===== config.mk =====
export PLATFORM = asap7
export DESIGN_NAME = spi_lcd_feeder
export DESIGN_NICKNAME = d
export VERILOG_FILES = /design/src/rtl/spi_lcd_pkg.sv /design/src/rtl/sync_fifo.sv /design/src/rtl/spi_lcd_feeder.sv
export SDC_FILE = /design/constraint.sdc
export NUM_CORES = 1
export LEC_CHECK = 0
export ABC_AREA = 1
export BUFFER_PORTS_ARGS = -buffer_cell BUFx2_ASAP7_75t_R
export CORE_MARGIN = 0.75
export CORE_UTILIZATION = 45
export CORNER = BC
export DETAILED_ROUTE_END_ITERATION = 16
export PLACE_DENSITY_LB_ADDON = 0.1
export SETUP_SLACK_MARGIN = 20.0
export SYNTH_ARGS = -nofsm -noshare
export SYNTH_HDL_FRONTEND = slang
export SYNTH_SLANG_ARGS = --single-unit

===== constraint.sdc =====
# times in ps, capacitances in fF
create_clock -name clk -period 763 [get_ports clk]
set_clock_uncertainty 10 [all_clocks]
set_input_delay 152.6 -clock clk [delete_from_list [all_inputs] [get_ports clk]]
set_output_delay 152.6 -clock clk [all_outputs]
set_load 2 [all_outputs]

===== src/rtl/spi_lcd_pkg.sv =====
// spi_lcd_pkg: shared entry tags, FSM states and FIFO entry width for the LCD SPI feeder
package spi_lcd_pkg;
  localparam int ENTRY_W = 10;
  localparam logic [1:0] TAG_CMD   = 2'b00;
  localparam logic [1:0] TAG_DATA  = 2'b01;
  localparam logic [1:0] TAG_DELAY = 2'b10;
  localparam logic [1:0] TAG_END   = 2'b11;
  typedef enum logic [1:0] {IDLE, XFER, GAP, DELAY} state_t;
endpackage


===== src/rtl/sync_fifo.sv =====
// sync_fifo: show-ahead synchronous FIFO; a write while full is still taken when a pop frees a slot
module sync_fifo
  import spi_lcd_pkg::*;
#(
  parameter int DEPTH = 16,
  parameter int W = ENTRY_W
) (
  input  logic                     clk,
  input  logic                     rst,
  input  logic                     wr_en,
  input  logic [W-1:0]             wr_data,
  input  logic                     rd_en,
  output logic [W-1:0]             rd_data,
  output logic                     full,
  output logic                     empty,
  output logic [$clog2(DEPTH):0]   level
);
  localparam int AW = $clog2(DEPTH);
  localparam logic [AW:0] FULL_LVL = (AW+1)'(DEPTH);
  logic [W-1:0] mem [DEPTH];
  logic [AW-1:0] wr_ptr_q, wr_ptr_d, rd_ptr_q, rd_ptr_d;
  logic [AW:0] level_q, level_d;
  logic push, pop;
  always_comb begin
    pop = rd_en && level_q != '0;
    push = wr_en && (level_q != FULL_LVL || pop);
    wr_ptr_d = wr_ptr_q + AW'(push);
    rd_ptr_d = rd_ptr_q + AW'(pop);
    level_d = level_q + (AW+1)'(push) - (AW+1)'(pop);
  end
  always_ff @(posedge clk) begin
    if (rst) begin
      wr_ptr_q <= '0;
      rd_ptr_q <= '0;
      level_q <= '0;
    end else begin
      wr_ptr_q <= wr_ptr_d;
      rd_ptr_q <= rd_ptr_d;
      level_q <= level_d;
    end
  end
  always_ff @(posedge clk) if (push) mem[wr_ptr_q] <= wr_data;
  assign rd_data = mem[rd_ptr_q];
  assign full = level_q == FULL_LVL;
  assign empty = level_q == '0;
  assign level = level_q;
endmodule


===== src/rtl/spi_lcd_feeder.sv =====
// spi_lcd_feeder: drains tagged FIFO entries into the 8-bit SPI core with D/C, delays and CS gaps
module spi_lcd_feeder
  import spi_lcd_pkg::*;
#(
  parameter int FIFO_DEPTH = 16,
  parameter int CS_GAP_CYCLES = 4,
  parameter int DELAY_TICKS = 40000
) (
  input  logic                          clk,
  input  logic                          rst,
  input  logic                          wr_en,
  input  logic [1:0]                    wr_tag,
  input  logic [7:0]                    wr_byte,
  output logic                          full,
  output logic                          empty,
  output logic [$clog2(FIFO_DEPTH):0]   level,
  output logic                          busy,
  output logic                          overflow,
  output logic [7:0]                    spi_data,
  output logic                          spi_cs_n,
  input  logic                          spi_rdy,
  output logic                          dc
);
  localparam logic [23:0] GAP_LOAD = 24'(CS_GAP_CYCLES - 1);
  state_t state_q, state_d;
  logic [23:0] cnt_q, cnt_d;
  logic [7:0] data_q, data_d;
  logic cs_n_q, cs_n_d, dc_q, dc_d, ovf_q, ovf_d, pop, launch;
  logic [ENTRY_W-1:0] head;
  logic [1:0] head_tag;
  logic [7:0] head_byte;
  sync_fifo #(.DEPTH(FIFO_DEPTH), .W(ENTRY_W)) u_fifo (
    .clk(clk), .rst(rst), .wr_en(wr_en), .wr_data({wr_tag, wr_byte}), .rd_en(pop),
    .rd_data(head), .full(full), .empty(empty), .level(level)
  );
  assign head_tag = head[9:8];
  assign head_byte = head[7:0];
  always_comb begin
    state_d = state_q;
    cnt_d = cnt_q;
    cs_n_d = cs_n_q;
    data_d = data_q;
    dc_d = dc_q;
    pop = 1'b0;
    // the last gap cycle doubles as IDLE so the next transfer starts on that same edge
    launch = state_q == IDLE || (state_q == GAP && cnt_q == '0);
    if (launch) begin
      state_d = IDLE;
      pop = !empty;
      if (!empty && head_tag == TAG_DELAY) begin
        cnt_d = 24'(head_byte) * 24'(DELAY_TICKS);
        state_d = DELAY;
      end else if (!empty && !head_tag[1]) begin
        data_d = head_byte;
        dc_d = head_tag[0];
        cs_n_d = 1'b0;
        state_d = XFER;
      end
    end else if (state_q == GAP) begin
      cnt_d = cnt_q - 24'd1;
    end else if (state_q == DELAY) begin
      state_d = cnt_q == '0 ? IDLE : DELAY;
      cnt_d = cnt_q == '0 ? cnt_q : cnt_q - 24'd1;
    end else if (spi_rdy) begin
      if (!empty && !head_tag[1]) begin
        pop = 1'b1;
        data_d = head_byte;
        dc_d = head_tag[0];
      end else begin
        // a queued DELAY stays at the head and is consumed from IDLE after the gap
        pop = !empty && head_tag == TAG_END;
        cs_n_d = 1'b1;
        cnt_d = GAP_LOAD;
        state_d = GAP;
      end
    end
    ovf_d = ovf_q | (wr_en & full & ~pop);
  end
  always_ff @(posedge clk) begin
    if (rst) begin
      state_q <= IDLE;
      cnt_q <= '0;
      cs_n_q <= 1'b1;
      data_q <= '0;
      dc_q <= 1'b0;
      ovf_q <= 1'b0;
    end else begin
      state_q <= state_d;
      cnt_q <= cnt_d;
      cs_n_q <= cs_n_d;
      data_q <= data_d;
      dc_q <= dc_d;
      ovf_q <= ovf_d;
    end
  end
  assign spi_cs_n = cs_n_q;
  assign spi_data = data_q;
  assign dc = dc_q;
  assign overflow = ovf_q;
  assign busy = state_q != IDLE || !empty;
endmodule


; Yosys cells after proc, flatten, opt, wreduce, memory -nomap -nowiden
; Memory sizes are Yosys's and may differ from the RTL's. A register that Yosys moved wholly into a read port is not among the register bits.
; Index checks and enable logic that the tools add are counted.
[word_totals]
n_memories = 1
elab_cells = 100
out_inout_bits = 19
inputBits = 14
ramBits = 160
regBits = 50
[classes]
n_mux = 42
n_bitwise = 4
n_eq_ne = 15
addsub = 5
mul = 1
reduce_logical = 23
[memory_table]
columns = name, words, word_bits, rd, rd_clocked_by_memory_dff, wr, line_no
row1 = u_fifo.mem, 16, 10, 1, 1, 1, sync_fifo.sv:20  ; logic [W-1:0] mem [DEPTH];
[ops]
columns = operator, n
row1 = two-way mux 24 bit, 7
row2 = two-way mux 8 bit, 6
row3 = logical NOT 24 bit, 1
row4 = subtractor 24 x 1 -> 24 bit (second input constant), 1
row5 = two-way mux 1 bit, 21
row6 = multiplier 8 x 10 -> 18 bit (second input constant), 1
row7 = two-way mux 2 bit, 7
row8 = adder 4 x 1 -> 4 bit, 2
row9 = equality test 2 bit (second input constant), 4
row10 = inequality test 2 bit (second input constant), 4
row11 = AND reduction 4 bit, 2
row12 = logical AND 1 bit, 6
row13 = AND reduction 6 bit, 1
row14 = adder 5 x 1 -> 5 bit, 1
row15 = equality test 5 bit (second input constant), 1
row16 = logical NOT 5 bit, 1
row17 = inequality test 5 bit (second input constant), 1
row18 = nonzero test 5 bit, 1
row19 = subtractor 5 x 1 -> 5 bit, 1
row20 = two-way mux 4 bit, 1
row21 = inequality test 2 x 1 -> 1 bit (second input constant), 2
row22 = inequality test 4 x 2 -> 1 bit (second input constant), 1
row23 = inequality test 4 bit (second input constant), 1
row24 = nonzero test 2 bit, 2
row25 = 10 further kinds, 14

; Longest topological paths before layout
; Gate-level depths: netlist of run 1.
[depth]
ltp_word = 13
depth_mapped = 25
mapped_depth_nobuf = 23

; Hierarchy
; From an unflattened synthesis of run 1, not the netlist that was laid out.
[hier_totals]
cells_unflattened = 1429
area_unflattened_um2 = 179.830
[modules_own_cells]
columns = module, cells_each, seq_area_each_um2, instances, area_each_um2
row1 = sync_fifo, 894, 50.447, 1, 117.354
row2 = spi_lcd_feeder, 535, 10.789, 1, 62.475

; Least setup slack after synthesis of run 1
; OpenSTA, ideal clock, no wires.
[synth_timing]
path_type = register to register
startpoint = register u_fifo.rd_ptr_q[0] (netlist name)
endpoint = register cnt_q[20]
n_path_buf = 3
arrival_time_ps = 450.2
setup_slack_ps = 293.3
setup_time_ps = 9.5
required_ps = 743.5
path_stages_with_launch = 22
cell_sequence = DFFHQNx1 > BUFx6f > INVx5 > BUFx4f > AOI211x1 > NOR2x1 > NOR2x1 > NOR2x1 > BUFx3 > XOR2x1 > XOR2x2 > FAx1 > FAx1 > INVx1 > XOR2x2 > NOR2x1 > INVx1 > NOR2x1 > NAND2x1 > AOI21x1 > OAI21x1 > AOI21x1
[synth_lines]
columns = element, line_no
row1 = to (signal assigned), spi_lcd_feeder.sv:89  ; cnt_q <= cnt_d;
row2 = to (decl), spi_lcd_feeder.sv:26  ; logic [23:0] cnt_q, cnt_d;

==> summary.txt, run 1 <==
Run status
  • Outcome: completed

Die
  • Initial Util: around 45%
  • Die width: roughly 22 µm
  • Num ports: 33
  • Die height: 22.2 µm
  • Core area: roughly 420 µm²
  • Die ar.: 491 µm²
  • Row Count: 76

Clock tree
  • Max H-tree Level: 1
  • Setup Buffers After CTS: 0
  • Num CTS Buffers: 27
  • Worst-path clk slew: approximately 12 ps
  • # resized after CTS: 0
  • CTS sink cnt: between 200 and 250
  • Root Driver: BUFx4
  • CTS tree: done
  • Hold Buf Count CTS: 0
  • Later-pin clock latency in the skew report: approximately 77 ps
  • CTS Buffer Depth: 3

Drt
  • Routed wire length: just under 4 mm
  • Via count: about 13,000
  • Drt initial violations: approximately 190
  • M4 Wirelength: 161 µm
  • Final ANT Viol Nets: 0
  • M3 routed WL: 1.94 mm
  • WL M2: around 1.8 mm
  • Routed wire length per instance: between 2 and 2.5 µm
  • # DRC: 0
  • Vias per cell: 7.27
  • DRT Pass-1 Iters: 3

Synth
  • Synth Area per Inst: approximately 0.12 µm²
  • Register area share after synthesis: a little under a third
  • Cell Area, Synth: 192 µm²
  • Post-synth ARST share: 0%
  • Syn Nets: around 1,600
  • YS warnings: 1
  • Post-synthesis cell type count: 44
  • Post-synthesis cell count: 1,578
  • Ys flop type: DFFHQNx1
  • Synth Register Bits: between 200 and 250

Place
  • GPL Wtd Cong: between 0.5 and 0.6
  • PortBufs: 32
  • Post-DP HPWL: ~2.6 mm
  • # placed instances: approximately 1,700

Timing
  • Maximum clock frequency: 1670 MHz
  • Max-slew headroom: between 40% and 50%
  • Final worst-path cycle share: around four fifths
  • Crit path time final: roughly 600 ps
  • Slew @ Worst Pin: about 180 ps
  • TNS Setup: 0 ps
  • Fin. Hold Viols: 0
  • Setup repair after global routing missed its margin: false
  • Final Max Slew Viols: 0
  • # setup viols final: 0

Flow run
  • Max-cap check violation count: 0

Layout
  • Fillers: about 2,200
  • Final nets: about 1,600
  • Share of layout cells above drive strength 1: 23.0%
  • Final instance count without filler cells: 1,723
  • Area growth syn-to-layout: 3.18%
  • Diode count: 0

Global routing
  • GRT Util Overall: roughly 9.9%
  • First-pass GRT wire length: between 6 and 7 mm
  • Largest net degree at the start of global routing: 46
  • Vias in the first global route: roughly 11,000
  • Gr ovfl total: 0

Worst hold path
  • Hold depth: 1
  • Hold endpoint: cnt_q[13]
  • HP Class: reg2reg
  • Hold path start: cnt_q[13]

Worst setup path
  • CP startpoint kind: register
  • Worst r2r src: u_fifo.rd_ptr_q[0]
  • Setup slack, reg-to-reg: around 160 ps
  • Worst path arrival time: approximately 650 ps
  • Critical setup path kind: reg2reg
  • Required time of the critical path: approximately 820 ps
  • CP max FO: 32
  • Setup crit end kind: register
  • R2r endpoint: cnt_q[18]
  • Worst-case reg-to-reg path depth: 19
==> Yosys cell counts (2+ instances only) <==
cell type	instances	area share, %
DFFHQNx1	210	32
AND3x1	21	0.96
BUFx6f	13	0.99
NOR2x2	6	0.46
FAx1	9	0.96
NAND2x1	253	12
NOR3x1	3	0.25
OAI21x1	104	6.3
BUFx4f	5	0.30
AO221x1	2	0.15
AND4x1	5	0.27
NAND3x2	2	0.30
AOI22x1	4	0.30
BUFx12f	4	0.55
OR3x1	2	0.091
BUFx3	38	1.7
OAI22x1	4	0.30
INVx1	156	3.5
AND2x2	31	1.4
AO32x1	9	0.55
BUFx2	36	1.4
AO22x1	2	0.14
OA211x2	12	0.73
AOI211x1	4	0.36
AOI21x1	130	7.9
AO21x1	117	5.3
XNOR2x2	11	0.92
AO21x2	9	0.48
NAND2x2	9	0.68
INVx2	6	0.18
OA22x2	2	0.15
NOR2x1	166	7.6
OA21x2	149	7.9
INVx5	2	0.11
XOR2x2	26	2.2
NAND3x1	8	0.67
==> cells in the final DEF (no fill, tap or decap), types with 3 or more instances in the layout <==
master	count
NAND2x1	253
DFFHQNx1	208
NOR2x1	166
INVx1	156
OA21x2	149
AOI21x1	130
AO21x1	117
OAI21x1	104
BUFx2	37
AND2x2	31
XOR2x2	26
BUFx8	24
AND3x1	21
OA211x2	12
XNOR2x2	11
NAND2x2	9
AO21x2	9
AO32x1	9
FAx1	9
NAND3x1	8
BUFx12	8
BUFx3	7
NOR2x2	6
INVx2	6
BUFx4f	6
AND4x1	5
OAI22x1	4
AOI22x1	4
AOI211x1	4
NOR3x1	3
BUFx4	3
==> flip-flops by register name (all words and copies together) (netlist names) <==
| signal | cells |
|---|---|
| u_fifo.level | 5 |
| u_fifo.mem | 160 |
| state_q | 2 |
| overflow | 1 |
| spi_cs_n | 1 |
| u_fifo.wr_ptr_q | 4 |
| spi_data | 8 |
| cnt_q | 24 |
| u_fifo.rd_ptr_q | 4 |
| dc | 1 |
==> worst max-delay path, stage by stage, from the launching register on <==
cell	delay, ps
DFFHQNx3	82
BUFx3	48
AND2x2	35
INVx1	9
AOI21x1	9
AOI21x1	14
NAND2x1	9
NAND2x1	45
NAND2x1	30
XOR2x2	33
FAx1	40
FAx1	68
INVx1	23
XOR2x2	30
NOR2x1	16
INVx1	16
NOR2x1	12
OAI21x1	11
AOI21x1	11
AOI21x1	9
==> through the flow <==
step	utilization [%]	hold WS (ps)	cell area (µm²)	setup WS [ps]
detailed placement	44.9	31.3	190	165
CTS	46.9	32.0	198	171
finish	46.9	31.8	198	165
global route	46.9	33.7	198	141
global placement	44.9	31.3	190	168
floorplan	-	29.6	192	293
==> per-layer routing <==
layer  track usage (%)  vias to the layer above  share of wire [%]
M6                   0                        0                  0
M3                20.4                      366                 49
M7                   0                        -                  0
M1                   -                     5070                  -
M5                1.39                        0                1.8
M2                24.6                     7039                 45
M4                1.40                       54                4.1
==> cell families (layout without fill, tap and decap cells) <==
group	count (synthesis)	in the layout	synth area share, %
AND/OR/NAND/NOR	511	511	24.5
AO/OA/AOI/OAI	549	549	30.7
buffers and inverters	261	254	8.83
XOR/XNOR	38	38	3.18
flip-flops	210	210	31.9
adder cells (fa/ha/maj)	9	9	0.956
==> worst max-delay path by stage <==
stage                       startpoint        end  slack (ps)
CTS                 u_fifo.rd_ptr_q[0]  cnt_q[18]         171
finish              u_fifo.rd_ptr_q[0]  cnt_q[18]         165
floorplan           u_fifo.rd_ptr_q[0]  cnt_q[20]         293
global placement    u_fifo.rd_ptr_q[0]  cnt_q[20]         168
global route        u_fifo.rd_ptr_q[0]  cnt_q[18]         141
detailed placement  u_fifo.rd_ptr_q[0]  cnt_q[20]         165
==> cell type report <==
class | instances | area (µm²) | share of cell area [%]
Clock inverter | 3 | 0.262 | 0.132
Tap cell | 152 | 4.43 | 2.23
Multi-Input combinational cell | 1107 | 114 | 57.5
Inverter | 164 | 7.38 | 3.72
Clock buffer | 47 | 7.87 | 3.97
Timing Repair Buffer | 40 | 3.09 | 1.56
Sequential cell | 210 | 61.3 | 30.9
Power of run 1 is not shown: default switching activity piles up to over one toggle a cycle in this logic, so the estimate is an artifact.
==> run 2: changes to the inputs <==
==> constraint.sdc (replaced) <==
# times in ps, capacitances in fF
create_clock -name clk -period 570 [get_ports clk]
set_clock_uncertainty 10 [all_clocks]
set_input_delay 114 -clock clk [delete_from_list [all_inputs] [get_ports clk]]
set_output_delay 114 -clock clk [all_outputs]
set_load 2 [all_outputs]
==> run 2 against run 1 <==
Net effect: maximum frequency rose by 11%; utilization rose by 0.50 points; hold slack improved by 0.12 ps; critical path depth did not move; final area rose by 1.1%; highest routed layer unchanged; worst setup slack got worse by 130 ps; clock-buffer cell count fell by 2; global-route usage rose by 0.066 points; critical path type unchanged.
==> summary.txt, run 2 (synthesis results as in run 1) <==
Drt
  • Drt initial violations: around 160
  • Vias per cell: ~7.2
  • Routed wire length: between 3 and 4 mm
  • Routed wire length per instance: 2.26 µm
  • DRT Pass-1 Iters: 3
  • Via count: approximately 13,000
  • Final ANT Viol Nets: 0
  • # DRC: 0

Layout
  • Most frequent cells in the layout: 245 x NAND2x1, 208 x DFFHQNx1, 164 x NOR2x1
  • Max FFs per register: 160
  • Diode count: 0
  • Fillers: 2,262
  • Share of layout cells above drive strength 1: around 25%
  • Commonest non-fill, non-tap cell in the layout: NAND2x1
  • Most flop-heavy register: u_fifo.mem
  • Final nets: 1,599
  • Area growth syn-to-layout: 4.29%

Place
  • PortBufs: 32
  • GPL Wtd Cong: 0.547
  • Post-DP HPWL: ~2.7 mm

Timing
  • Max-slew headroom: a little under half
  • TNS Setup: 0 ps
  • Setup repair after global routing missed its margin: false
  • Fin. Hold Viols: 0
  • Crit path time final: around 540 ps
  • Maximum clock frequency: between 1500 and 2000 MHz
  • # setup viols final: 0
  • Final worst-path cycle share: 94.4%
  • Slew @ Worst Pin: around 170 ps
  • Final Max Slew Viols: 0

Worst hold path
  • Hold depth: 1
  • HP Class: reg2reg
  • Hold path start: cnt_q[13]

Die
  • Die height: 22.2 µm
  • Die width: between 20 and 25 µm
  • Row Count: 76
  • Die ar.: between 400 and 500 µm²
  • Core area: 423 µm²
  • Num ports: 33
  • Initial Util: between 40% and 50%

Worst setup path
  • Critical setup path kind: reg2reg
  • CP startpoint kind: register
  • Required time of the critical path: 622 ps
  • Setup slack, reg-to-reg: ~32 ps
  • Worst-case reg-to-reg path depth: 19
  • Setup crit start: u_fifo.rd_ptr_q[0]
  • Worst r2r src: u_fifo.rd_ptr_q[0]
  • Worst path arrival time: 590 ps
  • CP max FO: 77
  • Setup crit end kind: register

Clock tree
  • CTS tree: done
  • Hold Buf Count CTS: 0
  • Root Driver: BUFx4
  • Num CTS Buffers: 28
  • Max H-tree Level: 1
  • Later-pin clock latency in the skew report: just under 80 ps
  • CTS sink cnt: 210
  • CTS Buffer Depth: 3
  • Worst-path clk slew: between 10 and 15 ps

Global routing
  • M2 usage: about 25%
  • Largest net degree at the start of global routing: 78
  • Vias in the first global route: 11,400
  • Busiest layer in global routing: M2
  • Routing usage on M3: between 20% and 30%
  • M4 usage: under 10%
  • GRT Util Overall: 9.93%
  • First-pass GRT wire length: 6.23 mm
  • Gr ovfl total: 0

Run status
  • Outcome: completed

Flow run
  • Max-cap check violation count: 0
run 2: cell type report:
type | instances | area [µm²] | share of cell area [%]
inverters | 164 | 7.38 | 3.68
flip-flops and latches | 210 | 61.3 | 30.6
repair buffers | 65 | 5.69 | 2.84
clock buffers | 45 | 6.58 | 3.28
well taps | 152 | 4.43 | 2.21
multi-input cells | 1107 | 115 | 57.3
clock inverters | 4 | 0.335 | 0.167
run 2: worst paths after layout:
path / endpoint
worst max register to register: cnt_q[18]
worst min-delay path: cnt_q[13]
worst max-delay path: cnt_q[18]
worst min register to register: cnt_q[13]
run 2: metal layers:
layer  routed length, µm  vias up  share of wire (%)
M1                     -     5119                  -
M2                  1750     7084                 44
M3                  1940      362                 49
M4                   203       54                5.1
M5                    53        0                1.3
M6                     0        0                  0
M7                     0        -                  0
run 2: worst max-delay path: stages, from the launching register on:
cell and delay [ps]:
DFFHQNx3 58, BUFx24 28, AND2x2 41, OAI21x1 12, NOR2x1 18, NOR2x1 15, NOR2x2 24, FAx1 32
XOR2x2 35, NOR3x1 22, FAx1 46, BUFx3 20, INVx1 10, XOR2x2 27, NOR2x1 16, INVx1 16
NOR2x1 12, OAI21x1 11, AOI21x1 10, AOI21x1 9
run 2: through the flow:
| step | instances | util (%) | instance area [µm²] | setup WS [ps] | hold WS (ps) |
|---|---|---|---|---|---|
| after floorplan | 1578 | - | 192 | 100 | 29.6 |
| after global placement | 1691 | 45.4 | 192 | 42.0 | 31.5 |
| after detailed placement | 1691 | 45.4 | 192 | 42.8 | 31.7 |
| after CTS | 1740 | 47.0 | 199 | 41.7 | 32.0 |
| after global routing | 1747 | 47.4 | 200 | 22.9 | 34.1 |
| final | 1747 | 47.4 | 200 | 31.7 | 31.9 |
run 2: what timing repair did:
item	CTS	global route
gates resized for setup	0	13
setup endpoints to repair	0	6
setup buffers	0	7
Power of run 2 is left out for the same reason.
